The PDK used here is IHP SG13G2 with a modified .lib file: the timing, capacitance and power values were changed, while the .lef, .gds and wire RC files are unchanged. All results below are for the modified .lib, and differ from what the original PDK gives.

===== config.mk =====
export PLATFORM = ihp-sg13g2
export DESIGN_NAME = arduino_cmd_rx
export DESIGN_NICKNAME = d
export VERILOG_FILES = /design/src/rtl/arduino_cmd_rx.sv
export SDC_FILE = /design/constraint.sdc
export NUM_CORES = 1
export LEC_CHECK = 0
export ABC_CLOCK_PERIOD_IN_PS = 1300
export BUFFER_PORTS_ARGS = -buffer_cell sg13g2_buf_2
export CAP_MARGIN = 20
export CELL_PAD_IN_SITES_DETAIL_PLACEMENT = 1
export CELL_PAD_IN_SITES_GLOBAL_PLACEMENT = 1
export CORE_MARGIN = 25
export CORE_UTILIZATION = 40
export DETAILED_ROUTE_END_ITERATION = 8
export LIB_FILES = /design/modified/sg13g2_stdcell_typ_1p20V_25C.lib
export PLACE_DENSITY = 0.79
export SYNTH_ARGS = -nofsm -noshare
export SYNTH_HDL_FRONTEND = slang
export SYNTH_SLANG_ARGS = --single-unit

===== constraint.sdc =====
create_clock -name clk -period 1.3 [get_ports clk]
set_input_delay 0.13 -clock clk [delete_from_list [all_inputs] [get_ports clk]]
set_output_delay 0.13 -clock clk [all_outputs]
set_load 0.02 [all_outputs]

===== src/rtl/arduino_cmd_rx.sv =====
// arduino_cmd_rx: 8N1 UART receiver that holds the last good command byte and falls back to IDLE_CMD when the link goes quiet
// Ports:
//   clk             system clock
//   rst             asynchronous active-high reset
//   uart_in         serial line from the Arduino, idle high, asynchronous to clk
//   arduino_command last good byte received, or IDLE_CMD after reset/timeout
//   cmd_valid       one-cycle pulse when arduino_command loads a good byte
//   frame_err       one-cycle pulse when a stop bit samples low
//   stale           no good byte within TIMEOUT_CLKS, or none since reset
//   busy            receiver is inside a frame or waiting out a break
module arduino_cmd_rx #(
  parameter int          CLKS_PER_BIT = 434,
  parameter int          TIMEOUT_CLKS = 25_000_000,
  parameter logic [7:0]  IDLE_CMD     = 8'h00
) (
  input  logic       clk,
  input  logic       rst,
  input  logic       uart_in,
  output logic [7:0] arduino_command,
  output logic       cmd_valid,
  output logic       frame_err,
  output logic       stale,
  output logic       busy
);
  localparam int CW = $clog2(CLKS_PER_BIT);
  localparam int WW = $clog2(TIMEOUT_CLKS);
  typedef enum logic [2:0] {S_ARM, S_IDLE, S_START, S_DATA, S_STOP, S_BREAK} state_t;
  state_t        r_state, w_state_nxt;
  logic [1:0]    r_sync;
  logic [CW-1:0] r_cnt, w_cnt_nxt;
  logic [2:0]    r_bit, w_bit_nxt;
  logic [7:0]    r_shift, w_shift_nxt;
  logic [WW-1:0] r_wd;
  logic          w_rx, w_bit_end, w_half, w_commit, w_ferr;
  assign w_rx      = r_sync[1];
  assign w_bit_end = r_cnt == CW'(CLKS_PER_BIT - 1);
  assign w_half    = r_cnt == CW'(CLKS_PER_BIT / 2 - 1);
  assign busy      = r_state inside {S_START, S_DATA, S_STOP, S_BREAK};
  always_ff @(posedge clk or posedge rst)
    if (rst) begin
      r_state <= S_ARM;
      r_sync  <= 2'b11;
      r_cnt   <= '0;
      r_bit   <= '0;
      r_shift <= '0;
    end else begin
      r_state <= w_state_nxt;
      r_sync  <= {r_sync[0], uart_in};
      r_cnt   <= w_cnt_nxt;
      r_bit   <= w_bit_nxt;
      r_shift <= w_shift_nxt;
    end
  // ARM demands a full bit time of idle-high so a line held low across reset is not taken as a start bit.
  always_comb begin
    w_state_nxt = r_state;
    w_cnt_nxt   = r_cnt + CW'(1);
    w_bit_nxt   = r_bit;
    w_shift_nxt = r_shift;
    w_commit    = 1'b0;
    w_ferr      = 1'b0;
    case (r_state)
      S_ARM: begin
        w_cnt_nxt   = (!w_rx || w_bit_end) ? '0 : r_cnt + CW'(1);
        w_state_nxt = (w_rx && w_bit_end) ? S_IDLE : S_ARM;
      end
      S_IDLE: begin
        w_cnt_nxt   = '0;
        w_bit_nxt   = '0;
        w_state_nxt = w_rx ? S_IDLE : S_START;
      end
      S_START:
        if (w_half) begin
          w_cnt_nxt   = '0;
          w_state_nxt = w_rx ? S_IDLE : S_DATA;
        end
      S_DATA:
        if (w_bit_end) begin
          w_cnt_nxt   = '0;
          w_shift_nxt = {w_rx, r_shift[7:1]};
          w_bit_nxt   = r_bit + 3'd1;
          w_state_nxt = (r_bit == 3'd7) ? S_STOP : S_DATA;
        end
      S_STOP:
        if (w_bit_end) begin
          w_cnt_nxt   = '0;
          w_commit    = w_rx;
          w_ferr      = !w_rx;
          w_state_nxt = w_rx ? S_IDLE : S_BREAK;
        end
      default: begin
        w_cnt_nxt   = '0;
        w_state_nxt = w_rx ? S_ARM : S_BREAK;
      end
    endcase
  end
  // Timeout fires on the cycle the count would reach TIMEOUT_CLKS-1; a commit in that same cycle takes priority.
  always_ff @(posedge clk or posedge rst)
    if (rst) begin
      arduino_command <= IDLE_CMD;
      cmd_valid       <= 1'b0;
      frame_err       <= 1'b0;
      stale           <= 1'b1;
      r_wd            <= '0;
    end else begin
      cmd_valid <= w_commit;
      frame_err <= w_ferr;
      if (w_commit) begin
        arduino_command <= r_shift;
        stale           <= 1'b0;
        r_wd            <= '0;
      end else if (!stale) begin
        if (r_wd == WW'(TIMEOUT_CLKS - 2)) begin
          arduino_command <= IDLE_CMD;
          stale           <= 1'b1;
          r_wd            <= '0;
        end else
          r_wd <= r_wd + WW'(1);
      end
    end
endmodule


===== ihp-sg13g2_excerpts/config.mk =====
# From ihp-sg13g2/config.mk (excerpt)
# The design's config.mk overrides what is set with ?=.
export DONT_USE_CELLS += \
sg13g2_lgcp_1 \
sg13g2_sighold \
sg13g2_slgcp_1 \
sg13g2_dfrbp_2
export CORE_MARGIN ?= 17.5
export PLACE_DENSITY ?= 0.65
export MIN_ROUTING_LAYER    ?= Metal2
export MAX_ROUTING_LAYER    ?= Metal5

===== ihp-sg13g2_excerpts/tech.lef =====
# From ihp-sg13g2/lef/sg13g2_tech.lef (excerpt)
LAYER Metal1
  TYPE ROUTING ;
  DIRECTION HORIZONTAL ;
  PITCH 0.42 ;
  WIDTH 0.16 ;
END Metal1
LAYER Metal2
  TYPE ROUTING ;
  DIRECTION VERTICAL ;
  PITCH 0.48 ;
  WIDTH 0.20 ;
END Metal2
LAYER Metal3
  TYPE ROUTING ;
  DIRECTION HORIZONTAL ;
  PITCH 0.42 ;
  WIDTH 0.20 ;
END Metal3
LAYER Metal4
  TYPE ROUTING ;
  DIRECTION VERTICAL ;
  PITCH 0.48 ;
  WIDTH 0.20 ;
END Metal4
LAYER Metal5
  TYPE ROUTING ;
  DIRECTION HORIZONTAL ;
  PITCH 0.42 ;
  WIDTH 0.20 ;
END Metal5
# From ihp-sg13g2/lef/sg13g2_stdcell.lef (excerpt)
SITE CoreSite
  CLASS CORE ;
  SIZE 0.48 BY 3.78 ;
END CoreSite

===== ihp-sg13g2_excerpts/setRC.tcl =====
# From ihp-sg13g2/setRC.tcl (excerpt)
# Resistance in kohm and capacitance in pF, per um of wire. Final timing uses extracted values instead.
set_layer_rc -layer Metal2 -resistance 2.53519E-03 -capacitance 1.69121E-04
set_layer_rc -layer Metal3 -resistance 1.54329E-03 -capacitance 1.82832E-04
set_layer_rc -layer Metal4 -resistance 6.31424E-04 -capacitance 1.66454E-04
set_layer_rc -layer Metal5 -resistance 6.84051E-04 -capacitance 8.57431E-05
set_wire_rc -signal -resistance 2.07259E-03 -capacitance 1.73072E-04
set_wire_rc -clock -resistance 2.48603E-03 -capacitance 1.44812E-04

===== ihp-sg13g2_excerpts/modified/cells.lib =====
/* Modified .lib (not the original IHP SG13G2 values) */
/* Excerpt of the modified library that the flow read. It holds, for a selection of cell families,
   the type with the most instances after synthesis (run 1). It also covers part of the worst setup
   path after synthesis (run 1). Delay tables are given for some arcs of that path, cut to the rows
   and columns near its slews and loads. Where several tables fit an arc's edges, the slowest sets
   its delay; tables that set no delay on this path are left out. The other tables are samples, cut
   to their first index points. Other cells, attributes and tables are omitted. */
/* /design/modified/sg13g2_stdcell_typ_1p20V_25C.lib (modified) */
library (sg13g2_stdcell_typ_1p20V_25C) {
  delay_model : table_lookup;
  capacitive_load_unit (1,pf);
  leakage_power_unit : "1pW";
  time_unit : "1ns";
  voltage_unit : "1V";
  nom_voltage : 1.2;
  power_lut_template (POWER_7x7ds1) {
    variable_1 : input_transition_time;
    variable_2 : total_output_net_capacitance;
  }
  lu_table_template (TIMING_DELAY_7x7ds1) {
    variable_1 : input_net_transition;
    variable_2 : total_output_net_capacitance;
  }
  power_lut_template (passive_POWER_7x1ds1) {
    variable_1 : input_transition_time;
  }
  cell (sg13g2_a21oi_1) {
    area : 9.072;
    cell_leakage_power : 100.74;
    pin (Y) {
      direction : "output";
      function : "!((A1*A2)+B1)";
    }
    pin (A1) {
      direction : "input";
      capacitance : 0.00247141;
    }
    pin (A2) {
      direction : "input";
      capacitance : 0.00250058;
    }
    pin (B1) {
      direction : "input";
      capacitance : 0.0023602;
    }
  }
  cell (sg13g2_a221oi_1) {
    area : 14.5152;
    pin (Y) {
      direction : "output";
      function : "!((A1*A2)+(B1*B2)+C1)";
      timing () {
        related_pin : "B1";
        timing_sense : negative_unate;
        timing_type : combinational;
        when : "(A1 * !A2 * B2 * !C1)";
        cell_rise (TIMING_DELAY_7x7ds1) {
          index_1 ("0.0186, 0.0966");
          index_2 ("0.001, 0.0234");
          values ( \
            "0.11834, 0.367328", \
            "0.15141, 0.404178" \
          );
        }
      }
    }
    pin (A1) {
      direction : "input";
      capacitance : 0.00243257;
    }
    pin (A2) {
      direction : "input";
      capacitance : 0.00246203;
    }
    pin (B1) {
      direction : "input";
      capacitance : 0.00239811;
    }
    pin (B2) {
      direction : "input";
      capacitance : 0.00247688;
    }
    pin (C1) {
      direction : "input";
      capacitance : 0.00234184;
    }
  }
  cell (sg13g2_and4_1) {
    area : 14.5152;
    cell_leakage_power : 130.642;
    pin (X) {
      direction : "output";
      function : "(A*B*C*D)";
      timing () {
        related_pin : "A";
        timing_sense : positive_unate;
        timing_type : combinational;
        cell_rise (TIMING_DELAY_7x7ds1) {
          index_1 ("0.0186, 0.0966, 0.174");
          index_2 ("0.001, 0.0234, 0.039");
          values ( \
            "0.113783, 0.19665, 0.242218", \
            "0.14386, 0.227413, 0.2729", \
            "0.168425, 0.252895, 0.298685" \
          );
        }
      }
    }
    pin (A) {
      direction : "input";
      capacitance : 0.00165884;
    }
    pin (B) {
      direction : "input";
      capacitance : 0.00174705;
    }
    pin (C) {
      direction : "input";
      capacitance : 0.00174383;
    }
    pin (D) {
      direction : "input";
      capacitance : 0.0017494;
    }
  }
  cell (sg13g2_buf_1) {
    area : 7.2576;
    cell_leakage_power : 66.1902;
    pin (X) {
      direction : "output";
      function : "A";
    }
    pin (A) {
      direction : "input";
      capacitance : 0.00169754;
    }
  }
  cell (sg13g2_buf_2) {
    area : 9.072;
    pin (X) {
      direction : "output";
      function : "A";
      timing () {
        related_pin : "A";
        timing_sense : positive_unate;
        timing_type : combinational;
        cell_rise (TIMING_DELAY_7x7ds1) {
          index_1 ("0.174, 0.3294, 0.6408");
          index_2 ("0.001, 0.0468, 0.078");
          values ( \
            "0.110669, 0.179003, 0.22016", \
            "0.143624, 0.215934, 0.256421", \
            "0.188881, 0.270484, 0.310546" \
          );
        }
      }
    }
    pin (A) {
      direction : "input";
      capacitance : 0.00196444;
    }
  }
  cell (sg13g2_dfrbpq_1) {
    area : 48.9888;
    cell_leakage_power : 275.679;
    pin (Q) {
      direction : "output";
      function : "IQ";
      timing () {
        related_pin : "CLK";
        timing_sense : non_unate;
        timing_type : rising_edge;
        cell_fall (TIMING_DELAY_7x7ds1) {
          index_1 ("0.0186, 0.0966");
          index_2 ("0.001, 0.0234");
          values ( \
            "0.166628, 0.225847", \
            "0.207246, 0.266601" \
          );
        }
      }
    }
    pin (CLK) {
      direction : "input";
      capacitance : 0.00238192;
      internal_power () {
        rise_power (passive_POWER_7x1ds1) {
          index_1 ("0.0186, 0.0966");
          values ( \
            "0.0131457, 0.012686" \
          );
        }
      }
    }
    pin (D) {
      direction : "input";
      capacitance : 0.00122087;
    }
    pin (RESET_B) {
      direction : "input";
      capacitance : 0.00437453;
    }
    ff (IQ,IQN) {
      clear : "RESET_B'";
      clocked_on : "CLK";
      next_state : "D";
    }
  }
  cell (sg13g2_inv_1) {
    area : 5.4432;
    cell_leakage_power : 35.2818;
    pin (Y) {
      direction : "output";
      function : "!(A)";
      timing () {
        related_pin : "A";
        timing_sense : negative_unate;
        timing_type : combinational;
        cell_rise (TIMING_DELAY_7x7ds1) {
          index_1 ("0.0186, 0.0966");
          index_2 ("0.001, 0.0234");
          values ( \
            "0.0232381, 0.0959335", \
            "0.0450117, 0.143938" \
          );
        }
      }
    }
    pin (A) {
      direction : "input";
      capacitance : 0.00255203;
    }
  }
  cell (sg13g2_nand2_1) {
    area : 7.2576;
    cell_leakage_power : 65.8089;
    pin (Y) {
      direction : "output";
      function : "!(A*B)";
    }
    pin (A) {
      direction : "input";
      capacitance : 0.00213559;
    }
    pin (B) {
      direction : "input";
      capacitance : 0.00220381;
    }
  }
  cell (sg13g2_nand2b_1) {
    area : 9.072;
    pin (Y) {
      direction : "output";
      function : "!(!A_N*B)";
      timing () {
        related_pin : "A_N";
        timing_sense : positive_unate;
        timing_type : combinational;
        cell_fall (TIMING_DELAY_7x7ds1) {
          index_1 ("0.0186, 0.0966");
          index_2 ("0.001, 0.0234");
          values ( \
            "0.0877104, 0.22216", \
            "0.132801, 0.268082" \
          );
        }
      }
    }
    pin (A_N) {
      direction : "input";
      capacitance : 0.00165921;
    }
    pin (B) {
      direction : "input";
      capacitance : 0.00223877;
    }
  }
  cell (sg13g2_nor2_1) {
    area : 7.2576;
    cell_leakage_power : 58.8757;
    pin (Y) {
      direction : "output";
      function : "!(A+B)";
      timing () {
        related_pin : "A";
        timing_sense : negative_unate;
        timing_type : combinational;
        cell_fall (TIMING_DELAY_7x7ds1) {
          index_1 ("0.0966, 0.174, 0.3294");
          index_2 ("0.001, 0.0234");
          values ( \
            "0.0853849, 0.20459", \
            "0.110411, 0.263351", \
            "0.143907, 0.352003" \
          );
        }
      }
      internal_power () {
        related_pin : "B";
        rise_power (POWER_7x7ds1) {
          index_1 ("0.0186, 0.0966, 0.174");
          index_2 ("0.001, 0.0234, 0.039");
          values ( \
            "0.00334937, 0.00397583, 0.00397959", \
            "0.00322429, 0.00359603, 0.00364929", \
            "0.00345534, 0.00356287, 0.00359142" \
          );
        }
      }
    }
    pin (A) {
      direction : "input";
      capacitance : 0.00291905;
    }
    pin (B) {
      direction : "input";
      capacitance : 0.0028023;
    }
  }
  cell (sg13g2_o21ai_1) {
    area : 9.072;
    cell_leakage_power : 68.3856;
    pin (Y) {
      direction : "output";
      function : "!((A1+A2)*B1)";
      timing () {
        related_pin : "A2";
        timing_sense : negative_unate;
        timing_type : combinational;
        cell_fall (TIMING_DELAY_7x7ds1) {
          index_1 ("0.0186, 0.0966");
          index_2 ("0.001, 0.0234");
          values ( \
            "0.0424682, 0.144367", \
            "0.0675708, 0.18224" \
          );
        }
      }
      internal_power () {
        related_pin : "B1";
        rise_power (POWER_7x7ds1) {
          index_1 ("0.0186, 0.0966");
          index_2 ("0.001, 0.0234, 0.039");
          values ( \
            "0.00162257, 0.00211461, 0.00210731", \
            "0.00147563, 0.00188848, 0.00192582" \
          );
        }
      }
    }
    pin (A1) {
      direction : "input";
      capacitance : 0.00300068;
    }
    pin (A2) {
      direction : "input";
      capacitance : 0.00297313;
    }
    pin (B1) {
      direction : "input";
      capacitance : 0.00285657;
    }
  }
  cell (sg13g2_or2_1) {
    area : 9.072;
    cell_leakage_power : 102.257;
    pin (X) {
      direction : "output";
      function : "(A+B)";
      timing () {
        related_pin : "A";
        timing_sense : positive_unate;
        timing_type : combinational;
        cell_rise (TIMING_DELAY_7x7ds1) {
          index_1 ("0.0186, 0.0966, 0.174");
          index_2 ("0.001, 0.0234");
          values ( \
            "0.054112, 0.117447", \
            "0.0897892, 0.153627", \
            "0.112797, 0.177469" \
          );
        }
      }
    }
    pin (A) {
      direction : "input";
      capacitance : 0.00190094;
    }
    pin (B) {
      direction : "input";
      capacitance : 0.00176878;
    }
  }
  cell (sg13g2_xor2_1) {
    area : 14.5152;
    cell_leakage_power : 164.487;
    pin (X) {
      direction : "output";
      function : "(A^B)";
      timing () {
        related_pin : "A";
        timing_sense : non_unate;
        timing_type : combinational;
        cell_rise (TIMING_DELAY_7x7ds1) {
          index_1 ("0.0186, 0.0966");
          index_2 ("0.001, 0.0234");
          values ( \
            "0.087502, 0.284094", \
            "0.130136, 0.333413" \
          );
        }
      }
    }
    pin (A) {
      direction : "input";
      capacitance : 0.00545801;
    }
    pin (B) {
      direction : "input";
      capacitance : 0.00487883;
    }
  }
}

# results with the modified .lib
Cells and area after synthesis (run 1), for the excerpt's cell types
Instances and area: dfrbpq_1 (number 61, area of all instances 2988.3 um^2); nor2_1 (number 39, area of all instances 283.0 um^2); o21ai_1 (number 33, area of all instances 299.4 um^2); nand2_1 (number 29, area of all instances 210.5 um^2); inv_1 (number 18, area of all instances 98.0 um^2); xor2_1 (number 15, area of all instances 217.7 um^2); a21oi_1 (number 15, area of all instances 136.1 um^2); buf_1 (number 13, area of all instances 94.3 um^2); and4_1 (number 9, area of all instances 130.6 um^2); buf_2 (number 5, area of all instances 45.4 um^2); nand2b_1 (number 5, area of all instances 45.4 um^2); or2_1 (number 5, area of all instances 45.4 um^2); a221oi_1 (number 3, area of all instances 43.5 um^2); types not in the excerpt (16) (number 90, area of all instances 994.2 um^2); total (number 340, area of all instances 5631.8 um^2).

Worst setup path after synthesis (run 1), arc by arc
OpenSTA, ideal clock, no wires.

Kind: reg-to-reg. Clock arrival at the launching flip-flop: 0.0000 ns.

Arcs: dfrbpq_1 (arc CLK->Q, edges rise->fall, input slew 0.0000 ns, output load 0.0155 pF, arc delay 0.1952 ns); nand2b_1 (arc A_N->Y, edges fall->fall, input slew 0.0605 ns, output load 0.0081 pF, arc delay 0.1549 ns); nor4_2 (arc C->Y, edges fall->rise, input slew 0.0915 ns, output load 0.0118 pF, arc delay 0.2974 ns); buf_2 (arc A->X, edges rise->rise, input slew 0.2758 ns, output load 0.0281 pF, arc delay 0.1743 ns); o21ai_1 (arc A2->Y, edges rise->fall, input slew 0.0701 ns, output load 0.0024 pF, arc delay 0.0660 ns); a221oi_1 (arc B1->Y, edges fall->rise, input slew 0.0481 ns, output load 0.0087 pF, arc delay 0.2166 ns); nor2_1 (arc A->Y, edges rise->fall, input slew 0.2204 ns, output load 0.0012 pF, arc delay 0.1221 ns).

Arrival: 1.2266 ns. Data required time: 1.1489 ns. Slack: -0.0777 ns.

# results with the modified .lib
==> results of run 1 <==
state kept, by name (all words and copies together) (netlist names):
register and flops:
arduino_command 8, cmd_valid 1, frame_err 1, r_bit 3, r_cnt 9, r_shift 8
r_state 3, r_sync 2, r_wd 25, stale 1
cells in the mapped netlist, types with 9 or more instances:
| cell | n | share of area |
|---|---|---|
| dfrbpq_1 | 61 | 0.53 |
| nor2_1 | 39 | 0.050 |
| o21ai_1 | 33 | 0.053 |
| nand2_1 | 29 | 0.037 |
| nand3_1 | 22 | 0.035 |
| nand4_1 | 20 | 0.039 |
| inv_1 | 18 | 0.017 |
| a21oi_1 | 15 | 0.024 |
| xor2_1 | 15 | 0.039 |
| buf_1 | 13 | 0.017 |
| and2_1 | 9 | 0.014 |
| and4_1 | 9 | 0.023 |
| xnor2_1 | 9 | 0.023 |
through the flow:
step / hold slack (ns) / TNS, ns / worst slack (ns) / std cells
finish: 0.118 / -9.00 / -0.302 / 504
floorplan: 0.185 / -0.346 / -0.0639 / 340
detailed placement: 0.199 / -3.38 / -0.126 / 447
global placement: 0.202 / -0.854 / -0.0611 / 447
CTS: 0.105 / -2.30 / -0.0949 / 497
global route: 0.106 / -13.29 / -0.425 / 504
timing repair:
action	4_1_cts	5_1_grt
setup endpoints to repair	48	60
pin swaps	37	26
hold buffers	1	0
setup buffers	17	13
endpoints found under the hold margin	1	0
resized for setup	49	49
routing by layer:
layer   up-vias  GRT usage
Metal1     1553          -
Metal4        4    0.00253
Metal3      140     0.0897
Metal2     1623      0.188
Metal5        -          0
power by group through the flow:
stage               clock network [mW]  logic (mW)  registers [mW]
floorplan                            0      0.0358            3.06
global route                      1.77      0.0857            3.03
CTS                               1.63      0.0732            3.04
detailed placement                   0      0.0694            3.06
finish                            1.66      0.0792            3.04
global placement                     0      0.0665            3.06
layout make-up:
type | count | area [um^2] | area share
clock inverter | 3 | 16.3 | 0.00210
clock buffer | 29 | 479 | 0.0616
timing repair buffer | 150 | 1560 | 0.200
sequential | 61 | 3000 | 0.386
inverter | 18 | 99.8 | 0.0128
multi-input combinational | 243 | 2630 | 0.338
cell families after synthesis:
group | count (synthesis) | share of synthesized area
flip-flops | 61 | 0.531
AO/OA/AOI/OAI | 57 | 0.0979
buffers and inverters | 36 | 0.0422
XOR/XNOR | 24 | 0.0619
AND/OR/NAND/NOR | 162 | 0.267
critical path, delay by kind of cell (launching register included):
kind / cells / cell delay [ns]
compound gates: 1 / 0.16
buf+inv: 1 / 0.16
flops: 1 / 0.20
simple gates: 4 / 0.96
worst paths after layout:
path                       startpoint         end  slack, ns  cells past startpoint
hold reg to reg             r_sync[0]   r_sync[1]       0.21                      0
max in group asynchronous         rst  r_shift[1]       0.69                      4
hold / removal                    rst    r_cnt[7]       0.12                      2
setup / recovery             r_cnt[7]    r_bit[2]      -0.30                      6
min in group clk            r_sync[0]   r_sync[1]       0.21                      0
setup reg to reg             r_cnt[7]    r_bit[2]      -0.30                      6
==> out/summary.txt, run 1 <==
Result of the run: finished with violations
Violations in the final reports: max-fanout violations, negative setup slack
Post-synthesis cell area: 0.00563 mm^2
Height of the die: 169 um
Worst path required time: 1.45 ns
Synth-to-Final Area Change: 38.1%
Sum of Metal4 wire segment lengths after detailed routing: 749 um
Share of layout cells above drive strength 1: 0.270
Max Buffers Root-to-Sink: 2
Leftover overflow at the end of global routing: 0
DRC: 0
Least-Margin Pin Slew: 0.290 ns
Fin nets: 494
Sum of Metal3 wire segment lengths after detailed routing: 5380 um
Area of the placeable core: 0.0138 mm^2
Tapcells: 0
Peak supply drop: 13.6 mV
Seq cells post-synth: 61
Final Max Tran Viols: 0
Setup skew after layout: 0.0112 ns
Final Wtd Congestion: 0.466
Post-route clock period utilization: 1.23
Internal: 4.17 mW
Sequential cell area fraction in the yosys report: 0.531
CTS root buffer: buf_4
DRT Metal2 WL: 9100 um
Clock-pin slew on the worst setup and hold paths: 0.03 ns
CTS tree: built
CP max FO: 4
IO Count: 15
Comb power frac: 0.017
Hold crit path type: in2async
Mean instance size in the synthesized netlist: 16.6 um^2
Starting density of the core: 0.407
1st-iter DRT viols: 249
Max-fanout violation count: 1
Static leakage: 186 nW
Number of antenna cells inserted: 0
Max-cap violations: 0
Synthesis warning total: 1
Detailed placement HPWL: 9020 um
Number of global-route vias before repair: 3312
Delay of the slowest cell on the worst path: 0.29 ns
Library cells used by synthesis: 29
Setup repair after global routing missed its margin: yes
H-Tree Level Count: 4
Number of failing setup endpoints in the final timing report: 57
Final standard cell area without fillers: 0.00778 mm^2
Critical setup path kind: reg2reg
Number of fill cells: 911
Combined global-route utilization of all metal layers: 0.0672
Area after detailed placement: 0.00654 mm^2
Antenna violations before repair: 0
Share of total power in the clock network: 0.347
Kind of end point of the critical path: flip-flop
Average vias per placed instance: 6.59
Net switching power figure: 0.601 mW
Crit path arrival time: 1.76 ns
Aggregate routed wire length: 15200 um
Overall via count from detail_route: 3320
Cells after synthesis: 340
Commonest non-fill, non-tap cell in the layout: buf_1
Series of cell instances along the critical path: nand3_1 > nor4_2 > buf_2 > nand3_1 > nor4_2 > a21o_1
Net count after synthesis: 343
Critical Path Slowest Stage Cell: nor4_2
Top flip-flop cell by instance count after synthesis: dfrbpq_1
Row cnt: 31
Max_slew headroom: 0.884
Max Clock Freq: 624 MHz
Final worst-path setup slack: -0.302 ns
Clock sink total: 61
Largest net degree at the start of global routing: 17
Die area: 0.0284 mm^2
Post-route minimum period: 1.60 ns
Clock latency reported for the late side of the worst-skew pair: 0.28 ns
Post-DR wirelength/cell: 30.2 um
Antenna Nets Post-Route: 0
Top metal layer carrying routed signals: Metal5
Final core area utilization: 0.562
TritonCTS buffer count: 17
Register share of total power: 0.636
Global-route wire length before repair: 21800 um
Critical path startpoint category: flip-flop
Final hold violation count: 0
PnR Total Power: 4.78 mW
Iteration count of the initial detailed-routing pass: 7
Sw Share: 0.126
Top library cells by usage in the layout, fill and taps aside: buf_1, dfrbpq_1, buf_2
Power density over the cells: 614 mW/mm^2
Horiz. Die Dim: 169 um
Port buffer count: 14
No activity file was read; power rests on OpenSTA's default activity.
==> run 2, diff against run 1 <==
- CORE_MARGIN: 25 -> 20
# results with the modified .lib
==> run 2 against run 1 <==
  * The flow still finishes with violations (max-fanout violations, negative setup slack)
  * Sequential share of layout area rose by 0.35 points
  * Worst setup slack improved by 0.023 ns
  * Fmax rose by 1.5%
  * Critical endpoint is now arduino_command[2]
  * Clock-buffer cell count fell by 2
  * Non-clock buffer count fell by 12
  * Register-to-register slack improved by 0.02 ns
  * Critical path type unchanged
  * Global-route usage rose by 0.32 points
  * Clock power barely moved
  * Critical path depth rose by 3
  * Largest cell class unchanged
  * Die area fell by 12%
  * Total power fell by 0.72%
  * Clock skew fell by 0.0049 ns
==> out/summary.txt, run 2 (synthesis gave the netlist of run 1 again) <==
DRC: 0
Post-route clock period utilization: 1.21
Number of antenna cells inserted: 0
Detailed placement HPWL: 8720 um
Max-fanout violation count: 1
Clock-pin slew on the worst setup and hold paths: 0.03 ns
Antenna Nets Post-Route: 0
Delay-heaviest family, CP: simple AND/OR/NAND/NOR gates
Hold crit path type: reg2reg
Setup skew after layout: 0.00626 ns
Peak supply drop: 9.26 mV
Commonest non-fill, non-tap cell in the layout: buf_1
Share of layout cells above drive strength 1: 0.276
Final Wtd Congestion: 0.477
Number of global-route vias before repair: 3123
Worst path required time: 1.45 ns
Iteration count of the initial detailed-routing pass: 5
Number of logic stages on the critical path including buffering: 9
1st-iter DRT viols: 179
Antenna violations before repair: 0
PnR Total Power: 4.74 mW
Least-Margin Pin Slew: 0.337 ns
Power density over the cells: 615 mW/mm^2
Largest net degree at the start of global routing: 17
Worst Hold Margin: 0.210 ns
Max-cap violations: 0
Post-route minimum period: 1.58 ns
Largest registers: r_wd x25, r_cnt x9
H-Tree Level Count: 4
Number of failing setup endpoints in the final timing report: 47
IO Count: 15
Area of combinational cells with multiple inputs: 0.00261 mm^2
Global-route wire length before repair: 20300 um
DP Worst Slack: -0.180 ns
Post-DR wirelength/cell: 27.7 um
Row cnt: 30
Final Max Tran Viols: 0
CTS root buffer: buf_4
Tapcells: 0
Clock sink total: 61
Final core area utilization: 0.576
Final hold violation count: 0
Series of cell instances along the critical path: nand4_1 > buf_2 > nor4_2 > nand4_1 > buf_1 > buf_2 > buf_8 > nand3_1 > o21ai_1
Area of the placeable core: 0.0134 mm^2
Height of the die: 159 um
Average vias per placed instance: 6.26
Crit path arrival time: 1.73 ns
Largest Register: r_wd
Setup repair after global routing missed its margin: yes
CP max FO: 8
Area after detailed placement: 0.00645 mm^2
Top library cells by usage in the layout, fill and taps aside: buf_1, dfrbpq_1, buf_8
Overall via count from detail_route: 3066
Kind of end point of the critical path: flip-flop
CTS tree: built
Number of stages on the worst hold path: 0
Clock latency reported for the late side of the worst-skew pair: 0.29 ns
Number of fill cells: 877
Result of the run: finished with violations
TritonCTS buffer count: 17
Aggregate routed wire length: 13600 um
Delay of the slowest cell on the worst path: 0.25 ns
Flip-flop count of the largest register after layout: 25
Final standard cell area without fillers: 0.00771 mm^2
Horiz. Die Dim: 159 um
Total area of sequential cells: 0.00300 mm^2
Reg2reg path depth: 9
Final worst-path setup slack: -0.279 ns
CP Buf/Inv Count: 4
Combined global-route utilization of all metal layers: 0.0704
Max Buffers Root-to-Sink: 2
Fin nets: 482
Critical path startpoint category: flip-flop
Critical setup path kind: reg2reg
Static leakage: 179 nW
Leftover overflow at the end of global routing: 0
Max_slew headroom: 0.866
Violations in the final reports: max-fanout violations, negative setup slack
Synth-to-Final Area Change: 36.9%
Critical Path Slowest Stage Cell: nand4_1
Max Clock Freq: 633 MHz
Starting density of the core: 0.421
Die area: 0.0252 mm^2
Port buffer count: 14
-- run 2: cell count changes in the layout (fill, tap and decap cells not counted), moves of 2 or more --
cell,delta
buf_8,+3
nor3_1,+2
buf_2,-3
nor3_2,-2
buf_1,-15
-- run 2: path summary, 6_finish.rpt --
path	slack, ns	startpoint	to
max	-0.28	r_wd[4]	arduino_command[2]
min	0.21	r_sync[0]	r_sync[1]
max reg2reg	-0.28	r_wd[4]	arduino_command[2]
min reg2reg	0.21	r_sync[0]	r_sync[1]
max in group asynchronous	0.78	rst	r_wd[1]
min in group asynchronous	0.22	rst	r_wd[9]
-- run 2: cell type report --
type / count / share of cell area
clock buffer: 27 / 0.0602
clock inverter: 3 / 0.00212
inverter: 18 / 0.0129
multi-input combinational: 243 / 0.338
sequential: 61 / 0.389
timing repair buffer: 138 / 0.197
-- run 2: worst reg2reg max path, delay by kind of cell (launching register included) --
| family | cells | stage delay [ns] |
|---|---|---|
| and+or+nand+nor | 4 | 0.77 |
| AOI/OAI and AO/OA | 1 | 0.06 |
| buffers and inverters | 4 | 0.41 |
| DFF | 1 | 0.20 |
-- run 2: layer usage --
| layer | up-vias | GRT usage | part of all wire | routed length, um |
|---|---|---|---|---|
| Metal5 | - | 0 | 0.0024 | 32 |
| Metal4 | 3 | 0 | 0.034 | 462 |
| Metal3 | 91 | 0.0947 | 0.35 | 4760 |
| Metal2 | 1447 | 0.200 | 0.61 | 8320 |
| Metal1 | 1525 | - | - | - |
-- run 2: power breakdown --
group | switching (mW) | internal (mW)
clock network | 0.534 | 1.09
registers | 0.00258 | 3.03
logic | 0.0477 | 0.0296
total | 0.585 | 4.16
-- run 2: what timing repair did --
item / in CTS / in global routing
hold buffers: 1 / 0
setup buffers: 14 / 13
resized for setup: 33 / 65
endpoints found under the hold margin: 1 / 0
pin swaps: 32 / 28
setup endpoints to repair: 54 / 57
-- run 2: through the flow --
step,TNS [ns],cells
2_1_floorplan,-0.346,340
3_3_place_gp,-2.71,435
3_5_place_dp,-4.76,435
4_1_cts,-4.14,480
5_1_grt,-12.65,490
6_report,-6.99,490
==> run 3, diff against run 2 <==
- ABC_CLOCK_PERIOD_IN_PS: 1300 -> 1400
- clock period: 1.3 -> 1.4 ns (I/O delays scaled with it)
# results with the modified .lib
==> run 3 against run 2 <==
  * The run still ends with max-fanout violations, negative setup slack unresolved
  * Sequential share of layout area grew 2.3 points
  * Hold slack worse by 0.062 ns
  * First-iteration DRC count grew 15%
  * Clock-buffer cell count decreased by 10
  * Highest routed layer unchanged
  * Worst setup slack better by 0.23 ns
  * Via count shrank 4.3%
==> out/summary.txt, run 3 (synthesis gave the netlist of run 1 again) <==
Result of the run: finished with violations
Violations in the final reports: max-fanout violations, negative setup slack
IO Count: 15
Row cnt: 30
Starting density of the core: 0.421
Iteration count of the initial detailed-routing pass: 4
Clock sink total: 61
Critical path startpoint category: flip-flop
CTS root buffer: buf_4
Setup repair after global routing missed its margin: yes
Max_slew headroom: 0.904
Worst path required time: 1.53 ns
Average vias per placed instance: 6.30
1st-iter DRT viols: 205
Power density over the cells: 582 mW/mm^2
Antenna violations before repair: 0
Aggregate routed wire length: 12600 um
Commonest non-fill, non-tap cell in the layout: buf_1
Clock-pin slew on the worst setup and hold paths: 0.03 ns
Detailed placement HPWL: 8010 um
Post-route clock period utilization: 1.04
Top library cells by usage in the layout, fill and taps aside: buf_1, dfrbpq_1, buf_2
Horiz. Die Dim: 159 um
CP max FO: 3
Crit path arrival time: 1.58 ns
Final Max Tran Viols: 0
Combined global-route utilization of all metal layers: 0.0635
Post-DR wirelength/cell: 27.0 um
Largest Register: r_wd
Final hold violation count: 0
Final Wtd Congestion: 0.476
DRC: 0
Area of the placeable core: 0.0134 mm^2
Die area: 0.0252 mm^2
Port buffer count: 14
Number of antenna cells inserted: 0
Sum of negative setup slack: -0.218 ns
Largest net degree at the start of global routing: 17
Max-fanout violation count: 1
Least-Margin Pin Slew: 0.241 ns
Synth-to-Final Area Change: 30.0%
Fin nets: 468
Flip-flop count of the largest register after layout: 25
Largest registers: r_wd x25, r_cnt x9
Global-route wire length before repair: 18500 um
Max-cap violations: 0
Number of failing setup endpoints in the final timing report: 7
Kind of end point of the critical path: flip-flop
Max Clock Freq: 688 MHz
Critical setup path kind: reg2reg
Overall via count from detail_route: 2934
Post-route minimum period: 1.45 ns
H-Tree Level Count: 4
Static leakage: 183 nW
CTS tree: built
Hold crit path type: in2async
Peak supply drop: 7.89 mV
Number of global-route vias before repair: 2921
Antenna Nets Post-Route: 0
Leftover overflow at the end of global routing: 0
Max Buffers Root-to-Sink: 2
Height of the die: 159 um
TritonCTS buffer count: 17
Share of layout cells above drive strength 1: 0.285
Clock latency reported for the late side of the worst-skew pair: 0.27 ns
Tapcells: 0
Setup skew after layout: 0.00408 ns
Final worst-path setup slack: -0.0529 ns
PnR Total Power: 4.26 mW
[run 3: cell types whose count changed in the layout (fill, tap and decap cells not counted), moves of 4 or more]
cell,delta
dfrbpq_1,-9
nor2_1,+6
buf_8,-10
buf_2,+4
dfrbpq_2,+9
buf_1,-14
nor2_2,-6
[run 3: layer usage]
metal | up-vias | global-route usage | wire length (um)
Metal1 | 1482 | - | -
Metal2 | 1386 | 0.170 | 7290
Metal3 | 63 | 0.0926 | 4820
Metal4 | 3 | 0.000893 | 419
Metal5 | - | 0 | 34
[run 3: stage by stage]
step | hold slack (ns) | utilization | instance area [um^2] | setup WS, ns | cells
final | 0.148 | 0.547 | 7320 | -0.0529 | 466
after detailed placement | 0.202 | 0.462 | 6190 | -0.0929 | 413
after global placement | 0.201 | 0.462 | 6190 | -0.0237 | 413
after floorplan | 0.195 | - | 5630 | 0.0223 | 340
after CTS | 0.134 | 0.503 | 6740 | -0.00549 | 442
after global routing | 0.129 | 0.547 | 7320 | -0.140 | 466
[run 3: critical path, stage by stage, from the launching register on]
cell      delay (ns)
dfrbpq_1        0.20
nand4_1         0.18
buf_2           0.11
nor4_2          0.17
nand4_1         0.21
buf_2           0.13
buf_1           0.06
buf_2           0.08
a21oi_2         0.10
nor3_2          0.09
[run 3: where the power goes]
part | total [mW] | switching, mW | internal [mW]
Combinational | 0.0703 | 0.0425 | 0.0278
Clock | 1.36 | 0.436 | 0.926
Sequential | 2.83 | 0.00479 | 2.82
[run 3: repair_timing]
| action | in CTS | in global routing |
|---|---|---|
| endpoints found under the hold margin | 1 | 0 |
| pin swaps | 12 | 47 |
| endpoints found under the setup margin | 31 | 52 |
| hold buffers | 1 | 0 |
| setup buffers | 8 | 25 |
| gates resized for setup | 16 | 91 |
[run 3: final timing paths]
path | startpoint | end | slack (ns) | cells after the start
min in group clk | r_sync[0] | r_sync[1] | 0.21 | 0
min reg2reg | r_sync[0] | r_sync[1] | 0.21 | 0
max reg2reg | r_wd[3] | r_wd[14] | -0.05 | 9
max | r_wd[3] | r_wd[14] | -0.05 | 9
min | rst | arduino_command[5] | 0.15 | 2
max in group asynchronous | rst | frame_err | 0.79 | 4
[run 3: area by class of cell]
cell class	instances	area [um^2]
clock buffers	17	392
clock inverters	3	16.3
fillers	901	6070
inverters	18	99.8
multi-input cells	243	2620
flip-flops and latches	61	3020
repair buffers	124	1170
